`config.mk`:
```
export PLATFORM = ihp-sg13g2
export DESIGN_NAME = restoring_divider
export DESIGN_NICKNAME = d
export VERILOG_FILES = /design/src/rtl/div_defs.sv /design/src/rtl/restoring_div_step.sv /design/src/rtl/restoring_divider.sv
export SDC_FILE = /design/constraint.sdc
export NUM_CORES = 1
export LEC_CHECK = 0
export ABC_AREA = 0
export ABC_CLOCK_PERIOD_IN_PS = 2700
export BUFFER_PORTS_ARGS = -buffer_cell sg13g2_buf_2
export CORE_MARGIN = 18
export CORE_UTILIZATION = 60
export CTS_BUF_LIST = sg13g2_buf_4
export DETAILED_ROUTE_END_ITERATION = 8
export PLACE_DENSITY = 0.85
export SKIP_LAST_GASP = 1
export SYNTH_ARGS = -nofsm -noshare
export SYNTH_HDL_FRONTEND = slang
export SYNTH_HIERARCHICAL = 1
export SYNTH_SLANG_ARGS = --single-unit
```
`constraint.sdc`:
```
create_clock -name clk -period 2.7 [get_ports clk]
set_input_delay 0.405 -clock clk [delete_from_list [all_inputs] [get_ports clk]]
set_output_delay 0.405 -clock clk [all_outputs]
set_load 0.05 [all_outputs]
```
`src/rtl/div_defs.sv`:
```
// Shared definitions for the restoring divider.
// Holds the FSM state encoding and the quotient value returned on a
// divide-by-zero request, sized from the divider's WIDTH parameter.
package div_defs;

  // Widest operand the divider supports; sizes the constant helper below.
  localparam int MAX_WIDTH = 16;

  typedef enum logic [1:0] {
    ST_IDLE = 2'd0,
    ST_RUN  = 2'd1,
    ST_DONE = 2'd2
  } div_state_e;

  // All-ones quotient of width w, right-aligned in a MAX_WIDTH vector.
  // The extra top bit keeps w == MAX_WIDTH from shifting the one out.
  function automatic logic [MAX_WIDTH-1:0] dbz_quotient(input int unsigned w);
    logic [MAX_WIDTH:0] ones_v;
    ones_v = ({{MAX_WIDTH{1'b0}}, 1'b1} << w) - {{MAX_WIDTH{1'b0}}, 1'b1};
    return ones_v[MAX_WIDTH-1:0];
  endfunction

endpackage

```
`src/rtl/restoring_div_step.sv`:
```
// One restoring-division step (purely combinational).
// Shifts the next dividend bit into the partial remainder, trial-subtracts
// the divisor and keeps the difference only when it did not go negative.
// Ports:
//   rem_in   - current partial remainder (always < divisor)
//   bit_in   - next dividend bit, MSB first
//   divisor  - unsigned divisor
//   rem_out  - partial remainder after this step
//   q_bit    - quotient bit produced by this step
module restoring_div_step #(
  parameter int WIDTH = 4
) (
  input  logic [WIDTH-1:0] rem_in,
  input  logic             bit_in,
  input  logic [WIDTH-1:0] divisor,
  output logic [WIDTH-1:0] rem_out,
  output logic             q_bit
);

  logic [WIDTH:0] trial_s;
  logic [WIDTH:0] diff_s;

  // The subtraction is one bit wider than the operands so its MSB is a
  // true borrow. Whichever value is kept is below the divisor, so its top
  // bit is always zero and only the low WIDTH bits are carried forward.
  always_comb begin
    trial_s = {rem_in, bit_in};
    diff_s  = trial_s - {1'b0, divisor};
    if (diff_s[WIDTH] == 1'b0) begin
      q_bit   = 1'b1;
      rem_out = diff_s[WIDTH-1:0];
    end else begin
      q_bit   = 1'b0;
      rem_out = trial_s[WIDTH-1:0];
    end
  end

endmodule

```
`src/rtl/restoring_divider.sv`:
```
// Multi-cycle unsigned restoring divider, one quotient bit per clock.
// Ports:
//   clk, rst_n   - rising-edge clock, asynchronous active-low reset
//   start        - request, only honoured while idle
//   dividend     - unsigned dividend, captured on an accepted start
//   divisor      - unsigned divisor, captured on an accepted start
//   busy         - high while a request is running or completing
//   done         - one-cycle completion pulse
//   quotient     - registered quotient (all ones on divide by zero)
//   remainder    - registered remainder (dividend on divide by zero)
//   div_by_zero  - registered; last accepted divisor was zero
module restoring_divider
  import div_defs::*;
#(
  parameter int WIDTH = 4
) (
  input  logic             clk,
  input  logic             rst_n,
  input  logic             start,
  input  logic [WIDTH-1:0] dividend,
  input  logic [WIDTH-1:0] divisor,
  output logic             busy,
  output logic             done,
  output logic [WIDTH-1:0] quotient,
  output logic [WIDTH-1:0] remainder,
  output logic             div_by_zero
);

  localparam int CW = $clog2(WIDTH + 1);
  localparam logic [MAX_WIDTH-1:0] DBZ_FULL = dbz_quotient(WIDTH);
  localparam logic [WIDTH-1:0]     DBZ_QUOT = DBZ_FULL[WIDTH-1:0];

  div_state_e       state_r;
  div_state_e       state_next_s;
  logic [CW-1:0]    count_r;
  logic [WIDTH-1:0] divisor_r;
  logic [WIDTH-1:0] rem_r;
  logic [WIDTH-1:0] q_r;
  logic [WIDTH-1:0] step_rem_s;
  logic             step_qbit_s;
  logic [WIDTH-1:0] q_next_s;
  logic             last_step_s;
  logic             accept_s;
  logic             zero_div_s;

  restoring_div_step #(
    .WIDTH(WIDTH)
  ) u_step (
    .rem_in (rem_r),
    .bit_in (q_r[WIDTH-1]),
    .divisor(divisor_r),
    .rem_out(step_rem_s),
    .q_bit  (step_qbit_s)
  );

  // Decode helpers shared by the FSM and the datapath.
  always_comb begin
    q_next_s    = {q_r[WIDTH-2:0], step_qbit_s};
    last_step_s = (count_r == CW'(1));
    accept_s    = (state_r == ST_IDLE) && start;
    zero_div_s  = (divisor == {WIDTH{1'b0}});
  end

  // Next-state logic.
  always_comb begin
    state_next_s = state_r;
    case (state_r)
      ST_IDLE: begin
        if (accept_s) begin
          if (zero_div_s) begin
            state_next_s = ST_DONE;
          end else begin
            state_next_s = ST_RUN;
          end
        end else begin
          state_next_s = ST_IDLE;
        end
      end
      ST_RUN: begin
        if (last_step_s) begin
          state_next_s = ST_DONE;
        end else begin
          state_next_s = ST_RUN;
        end
      end
      ST_DONE: state_next_s = ST_IDLE;
      default: state_next_s = ST_IDLE;
    endcase
  end

  // State register; busy and done are registered from the next state so
  // they line up exactly with the state they describe.
  always_ff @(posedge clk or negedge rst_n) begin
    if (!rst_n) begin
      state_r <= ST_IDLE;
      busy    <= 1'b0;
      done    <= 1'b0;
    end else begin
      state_r <= state_next_s;
      busy    <= (state_next_s != ST_IDLE);
      done    <= (state_next_s == ST_DONE);
    end
  end

  // Iteration datapath and result registers. Results only move on a
  // zero-divisor accept or on the final RUN step, so they hold during RUN.
  always_ff @(posedge clk or negedge rst_n) begin
    if (!rst_n) begin
      count_r     <= {CW{1'b0}};
      divisor_r   <= {WIDTH{1'b0}};
      rem_r       <= {WIDTH{1'b0}};
      q_r         <= {WIDTH{1'b0}};
      quotient    <= {WIDTH{1'b0}};
      remainder   <= {WIDTH{1'b0}};
      div_by_zero <= 1'b0;
    end else begin
      case (state_r)
        ST_IDLE: begin
          if (accept_s) begin
            if (zero_div_s) begin
              quotient    <= DBZ_QUOT;
              remainder   <= dividend;
              div_by_zero <= 1'b1;
            end else begin
              divisor_r   <= divisor;
              rem_r       <= {WIDTH{1'b0}};
              q_r         <= dividend;
              count_r     <= CW'(WIDTH);
              div_by_zero <= 1'b0;
            end
          end else begin
            count_r <= count_r;
          end
        end
        ST_RUN: begin
          rem_r   <= step_rem_s;
          q_r     <= q_next_s;
          count_r <= count_r - CW'(1);
          if (last_step_s) begin
            quotient  <= q_next_s;
            remainder <= step_rem_s;
          end else begin
            quotient  <= quotient;
          end
        end
        ST_DONE: count_r <= count_r;
        default: count_r <= {CW{1'b0}};
      endcase
    end
  end

endmodule

```
==> parameters.txt, run 1 <==
Parameter                              Value

Placed design
  Port Buffers    21
  Sum of net half-perimeters after detailed placement    roughly 3300 um
  Placement-stage cell area    between 2000 and 3000 um^2
  GP Congestion    0.4959
  Dpl cells    166

Die
  Core Footprint    about 4200 um^2
  Die Ht    approximately 100 um
  Die W    a little over 100 um
  Row count    17
  Number of top-level design ports    22
  Starting density of the core    61.91%
  DIE AREA    10410 um^2
  Tapcells    0

Clock network
  CTS clk-pin slew, worst paths    0.05 ns
  Post-CTS Hold Buffers    0
  Maximum level of the CTS H-tree    2
  Clock tree from TritonCTS    built
  Post-CTS setup buffer count    0
  TritonCTS Buffers    5
  Clock Root Buffer    sg13g2_buf_4
  Post-CTS sizing    0
  Buffers from clock root to sink, at most    2
  CTS sink cnt    27
  Worst skew pair latency    0.18 ns

Yosys
  Cells after Synth    approximately 140
  Library cell with the largest summed area after synthesis    sg13g2_dfrbpq_1
  Top flip-flop cell by instance count after synthesis    sg13g2_dfrbpq_1
  Cell with the most instances after synthesis    sg13g2_dfrbpq_1
  Netlist area before placement    approximately 2600 um^2
  Post-synth top cells    sg13g2_dfrbpq_1, sg13g2_mux2_1, sg13g2_a21o_1, sg13g2_o21ai_1
  Synthesized net count    152
  Number of synthesized register bits    27
  Mean instance size in the synthesized netlist    18.56 um^2
  Area contributors post-synth    sg13g2_dfrbpq_1, sg13g2_mux2_1, sg13g2_a21o_1
  Unique cell type count in the Yosys netlist    29
  Area share of the largest cell type after synthesis    a little over 50%
  Share of synthesized area occupied by flip-flops and latches    50.56%
  Number of warnings issued by yosys    4

Global routing
  Initial antenna violation count    0
  First-pass GRT wire length    roughly 6900 um
  Total overflow reported by the global router    0
  Tot GR Track Use    5.857%
  Maximum number of pins on one net before global-route repair    9
  Via count of the first global-routing pass    1099

STA
  Max-fanout violation count    0
  Achievable clock frequency    662.7 MHz
  Worst slew slack as a fraction of its limit    between 80% and 90%
  Final min period    1.509 ns
  Accumulated negative setup slack    0 ns
  Share of the clock period used by the worst path after layout    55.89%
  Final Hold Viols    0
  Measured slew at the worst slew-check pin    0.2820 ns
  Number of slew-limit violations in the final report    0
  Final setup violating endpoints    0
  Final clock skew    0.001777 ns
  Unrepaired setup endpoints after global routing    false

Cells and area
  Share of layout cells above drive strength 1    a little under a fifth
  Post-layout instance count excluding filler cells    172
  Design area    roughly 2900 um^2
  Core Util, Final    67.75%
  Diodes inserted    0
  Final #Nets    184
  Growth of design area from synthesis to finish    9.431%

Worst setup path
  Nature of the critical path endpoint    flop
  Critical Path Start Type    flop
  Maximum fanout along the worst path    7
  Data required time at the worst endpoint    roughly 2.8 ns
  Crit Path Category    reg2reg
  Arrival @ worst endpoint    1.58 ns

Power and ir drop
  Maximum VDD drop    8.122 mV
  Reported leakage power    a little over 100 nW
  Power density relative to cell area    639.6 nW/um^2
  Sum of internal, switching and leakage power    1.831 mW

Route
  Number of DRC violations after detailed routing    0
  Routed vias/inst    around 6.4
  Total wire length    4202 um
  DRT Pass-1 Iters    4
  Count of antenna-violating nets left after detailed routing    0
  Violation count after the first detailed-route iteration    115
  Average wire length per cell after detail routing    ~24 um
  Total number of vias    approximately 1100

Run
  Maxcap violations    0

Run status
  Result of the run    complete, no violations

Hold path
  Tightest Hold Check Type    reg2reg
## per-layer routing
layer   part of all wire (%)  wire (um)  vias up  global-route usage [%]
Metal3                    42       1752       18                   8.291
Metal5                     0          0        -                       0
Metal2                    56       2355      516                   16.06
Metal4                   2.2         94        0                  0.1867
Metal1                     -          -      574                       -
## sequential cells by signal, indices dropped and copies added (netlist names)
| name | count |
|---|---|
| remainder | 4 |
| state_r | 1 |
| count_r | 3 |
| q_r | 4 |
| quotient | 4 |
| busy | 1 |
| done | 1 |
| rem_r | 4 |
| divisor_r | 4 |
| div_by_zero | 1 |
## worst max-delay path: stages, from the launching register on
cell	delay, ns
sg13g2_dfrbpq_1	0.26
sg13g2_nor2b_1	0.08
sg13g2_a221oi_1	0.20
sg13g2_and4_1	0.21
sg13g2_or3_2	0.10
sg13g2_nand3_1	0.10
sg13g2_xnor2_1	0.12
sg13g2_and2_1	0.10
sg13g2_a21o_1	0.11
sg13g2_mux2_1	0.11
## layout make-up
type / instances / area, um^2
clock buffers: 5 / 72.58
clock inverters: 1 / 5.443
fillers: 202 / 1363
inverters: 6 / 32.66
multi-input cells: 103 / 1174
flip-flops and latches: 27 / 1323
repair buffers: 30 / 255.8
## cells in the final DEF, fill, tap and decap left out, drive strengths merged, types with 2 or more instances in the layout
master / n
nand3: 3
inv: 7
a22oi: 6
dfrbpq: 27
nand3b: 3
buf: 35
and2: 6
xor2: 2
nor2: 6
nor3: 2
o21ai: 10
a21oi: 5
nor2b: 9
a21o: 11
nand2: 8
nand2b: 8
or2: 2
mux2: 13
xnor2: 4
## cell families after synthesis
| family | count (synthesis) | synth area share, % |
|---|---|---|
| muxes | 13 | 9.016 |
| AOI/OAI and AO/OA | 33 | 13.65 |
| buffers and inverters | 11 | 4.577 |
| DFF | 27 | 50.56 |
| and+or+nand+nor | 51 | 18.86 |
| xor gates and xnor gates | 6 | 3.329 |
## through the flow
step	hold WS, ns	setup WS (ns)
2_1_floorplan	0.2771	1.367
3_3_place_gp	0.2915	1.266
3_5_place_dp	0.3011	1.208
4_1_cts	0.3177	1.192
5_1_grt	0.3325	1.056
6_report	0.3204	1.191
## where the power goes
group | internal, mW | switching [mW]
sequential | 0.799 | 0.103
clock | 0.0696 | 0.0779
combinational | 0.361 | 0.420
## worst paths after layout
kind                                            from                  endpoint  slack (ns)  depth (start not counted)
worst max-delay path            rem_r[0]$_DFFE_PN0P_  remainder[1]$_DFFE_PN0P_        1.19                          9
worst min-delay path              q_r[1]$_DFFE_PN0P_        q_r[1]$_DFFE_PN0P_        0.32                          2
worst max register to register  rem_r[0]$_DFFE_PN0P_  remainder[1]$_DFFE_PN0P_        1.19                          9
worst min register to register    q_r[1]$_DFFE_PN0P_        q_r[1]$_DFFE_PN0P_        0.32                          2
max in group asynchronous                      rst_n  divisor_r[2]$_DFFE_PN0P_        1.61                          4
min in group asynchronous                      rst_n   quotient[0]$_DFFE_PN0P_        0.63                          2
Note: power is estimated with default switching activity, not from simulation.
==> inputs of run 2 (changes only) <==
Settings changed: ABC_AREA 0 to 1, ABC_CLOCK_PERIOD_IN_PS 2700 to 1400, CORE_UTILIZATION 60 to 58, PLACE_DENSITY 0.85 to 0.83.
Clock period 2.7 ns to 1.4 ns, I/O delays scaled along.
==> parameters.txt, run 2 <==
Parameter                              Value

Route
  Count of antenna-violating nets left after detailed routing    0 (unchanged)
  Metal4 routed wirelength    251 um (+170%)
  Total wire length    4879 um (+16%)
  Average wire length per cell after detail routing    21.49 um (-12%)
  Violation count after the first detailed-route iteration    103 (-10%)
  Total number of vias    1298 (+17%)
  Routed vias/inst    5.718 (-11%)
  Number of DRC violations after detailed routing    0 (unchanged)
  DRT Pass-1 Iters    4 (unchanged)
  Total routed wire length on the Metal2 layer    2752 um (+17%)
  Wire length on Metal3    1876 um (+7.1%)
  Highest metal layer used by the detailed router    Metal4

STA
  Final hold slack    0.2043 ns (-0.1161 ns)
  Achievable clock frequency    725.2 MHz (+9.4%)
  Measured slew at the worst slew-check pin    0.2406 ns (-0.04146 ns)
  Max-fanout violation count    0 (unchanged)
  Number of slew-limit violations in the final report    0 (unchanged)
  Final setup violating endpoints    0 (unchanged)
  Share of the clock period used by the worst path after layout    98.50% (+43 points)
  Worst slew slack as a fraction of its limit    90.41% (+1.7 points)
  Final worst setup slack    0.02107 ns (-1.170 ns)
  Final min period    1.379 ns (-0.1301 ns)
  Unrepaired setup endpoints after global routing    true
  Accumulated negative setup slack    0 ns (unchanged)
  Final clock skew    0.002706 ns (+0.0009290 ns)
  Final Hold Viols    0 (unchanged)

Run status
  Result of the run    complete, no violations

Yosys
  Area share of the largest cell type after synthesis    50.10% (-0.46 points)
  Unique cell type count in the Yosys netlist    17 (-41%)
  Area contributors post-synth    sg13g2_dfrbpq_1, sg13g2_nand2_1, sg13g2_nand3_1
  Mean instance size in the synthesized netlist    14.27 um^2 (-23%)
  Cell with the most instances after synthesis    sg13g2_nand2_1
  Synthesized net count    196 (+29%)
  Netlist area before placement    2640 um^2 (+0.90%)
  Number of synthesized register bits    27 (unchanged)
  Share of synthesized area occupied by flip-flops and latches    50.10% (-0.46 points)
  Number of warnings issued by yosys    4 (unchanged)
  Library cell with the largest summed area after synthesis    sg13g2_dfrbpq_1
  Cells after Synth    185 (+31%)
  Top flip-flop cell by instance count after synthesis    sg13g2_dfrbpq_1
  Post-synth top cells    sg13g2_nand2_1, sg13g2_dfrbpq_1, sg13g2_nand3_1

Worst setup path
  Cell seen most often among critical-path stages    sg13g2_nand2_2
  Data required time at the worst endpoint    1.48 ns (-1.29 ns)
  Number of buffers and inverters on the critical path    2 (+2)
  Critical Path, Cell by Cell    inv_2, nor2_2, o21ai_1, nand2_1, nand2_2, nand2_2, nand3_1, nand2_2, buf_1, nor2_2, a21oi_2, nand2_2, nand2_2, nand2_1, nand2_1
  Instance count on the critical path    15 (+6)
  Cell family with most CP delay    simple AND/OR/NAND/NOR gates
  Setup slack of the worst register-to-register path    0.02 ns (-1.17 ns)
  Slowest cell on crit path    sg13g2_dfrbpq_2
  Arrival @ worst endpoint    1.46 ns (-0.12 ns)
  Delay of the slowest critical-path stage    0.21 ns (-0.05 ns)
  Worst R2R Path Depth    15 (+6)
  Nature of the critical path endpoint    flop
  Maximum fanout along the worst path    8 (+1)
  Critical Path Start Type    flop
  Crit Path Category    reg2reg

Die
  Number of top-level design ports    22 (unchanged)
  Tapcells    0 (unchanged)
  Starting density of the core    61.13% (-0.78 points)
  Core Footprint    4318 um^2 (+2.2%)
  Die Ht    103.5 um (+1.4%)
  Die W    103.5 um (+1.4%)
  Row count    17 (unchanged)
  DIE AREA    10710 um^2 (+2.8%)

Run
  Maxcap violations    0 (unchanged)

Cells and area
  Diodes inserted    0 (unchanged)
  Most frequent standard cell in the layout excluding fill and tap cells    sg13g2_nand2_1
  Commonest cells after routing, fill and taps aside    sg13g2_nand2_1, sg13g2_dfrbpq_1, sg13g2_nand3_1, sg13g2_buf_2, sg13g2_buf_1
  Final #Nets    239 (+30%)
  Share of layout cells above drive strength 1    25.11% (+5.9 points)
  Growth of design area from synthesis to finish    15.46%
  Design area    3048 um^2 (+6.5%)

Power and ir drop
  Power density relative to cell area    1245 nW/um^2 (+95%)
  Reported leakage power    94.98 nW (-6.9%)
  Sum of internal, switching and leakage power    3.795 mW (+110%)
  Maximum VDD drop    10.01 mV (+23%)

Global routing
  Maximum number of pins on one net before global-route repair    9 (unchanged)
  Via count of the first global-routing pass    1270 (+16%)
  Initial antenna violation count    0 (unchanged)
  Tot GR Track Use    6.571% (+0.71 points)
  Total overflow reported by the global router    0 (unchanged)
  First-pass GRT wire length    7668 um (+12%)

Hold path
  Hold-critical path depth    3 (+1)
  Tightest Hold Check Type    in2reg

Placed design
  Sum of net half-perimeters after detailed placement    3767 um (+13%)
  GP Congestion    0.4774 (-3.7%)
  Worst slack, placed    0.02152 ns (-1.186 ns)
  Placement-stage cell area    2867 um^2 (+2.9%)
  Port Buffers    21 (unchanged)

Clock network
  CTS sink cnt    27 (unchanged)
  TritonCTS Buffers    5 (unchanged)
  Clock tree from TritonCTS    built
  CTS clk-pin slew, worst paths    0.05 ns (about the same)
  Post-CTS Hold Buffers    0 (unchanged)
  Worst skew pair latency    0.19 ns (about the same)
  Buffers from clock root to sink, at most    2 (unchanged)
  Maximum level of the CTS H-tree    2 (unchanged)
  Clock Root Buffer    sg13g2_buf_4
## run 2: cell count changes after synthesis, sizes merged, moves of 5 or more
cell | previous run | this run
a21o | 11 | 0
a22oi | 6 | 0
and2 | 6 | 0
inv | 6 | 21
mux2 | 13 | 0
nand2 | 8 | 69
nand3 | 3 | 22
nor2 | 6 | 11
nor2b | 9 | 0
## run 2: layer usage
| metal | track usage (%) | vias to the layer above |
|---|---|---|
| Metal4 | 0 | 0 |
| Metal2 | 18.20 | 564 |
| Metal3 | 9.297 | 43 |
| Metal1 | - | 691 |
| Metal5 | 0 | - |
## run 2: where the power goes
part	internal (mW)	switching (mW)	total, mW
logic	0.633	1.14	1.77
clock network	0.134	0.154	0.288
registers	1.56	0.175	1.74
## run 2: worst paths after layout
check | startpoint | endpoint
worst max register to register | divisor_r[0]$_DFFE_PN0P_ | remainder[2]$_DFFE_PN0P_
worst min register to register | div_by_zero$_DFFE_PN0P_ | div_by_zero$_DFFE_PN0P_
worst min-delay path | divisor[0] | divisor_r[0]$_DFFE_PN0P_
max in group asynchronous | rst_n | busy$_DFF_PN0_
worst max-delay path | divisor_r[0]$_DFFE_PN0P_ | remainder[2]$_DFFE_PN0P_
min in group asynchronous | rst_n | quotient[1]$_DFFE_PN0P_
## run 2: worst min-delay path: stages
cell and delay [ns]:
sg13g2_buf_2 0.06, sg13g2_inv_1 0.03, sg13g2_o21ai_1 0.06
## run 2: area by class of cell
cell class                      instances  area, um^2
Clock buffer                            5       72.58
Clock inverter                          1       5.443
Fill cell                             219        1270
Inverter                               21       125.2
Multi-Input combinational cell        133        1187
Sequential cell                        27        1330
Timing Repair Buffer                   40       328.4
## run 2: kinds of logic after synthesis
family | after synthesis | synth area share [%]
AND/OR/NAND/NOR | 110 | 34.30
flip-flops | 27 | 50.10
buffers and inverters | 25 | 6.667
AO/OA/AOI/OAI | 18 | 6.186
XOR/XNOR | 5 | 2.749
## run 2: metrics by stage
| step | std cells | utilization (%) |
|---|---|---|
| 3_3_place_gp | 214 | 66.39 |
| 4_1_cts | 220 | 68.19 |
| 3_5_place_dp | 214 | 66.39 |
| 5_1_grt | 227 | 70.59 |
| 2_1_floorplan | 185 | - |
| 6_report | 227 | 70.59 |
## run 2: what timing repair did
item,CTS,global route
setup buffers,0,7
resized for setup,0,15
setup endpoints to repair,0,4
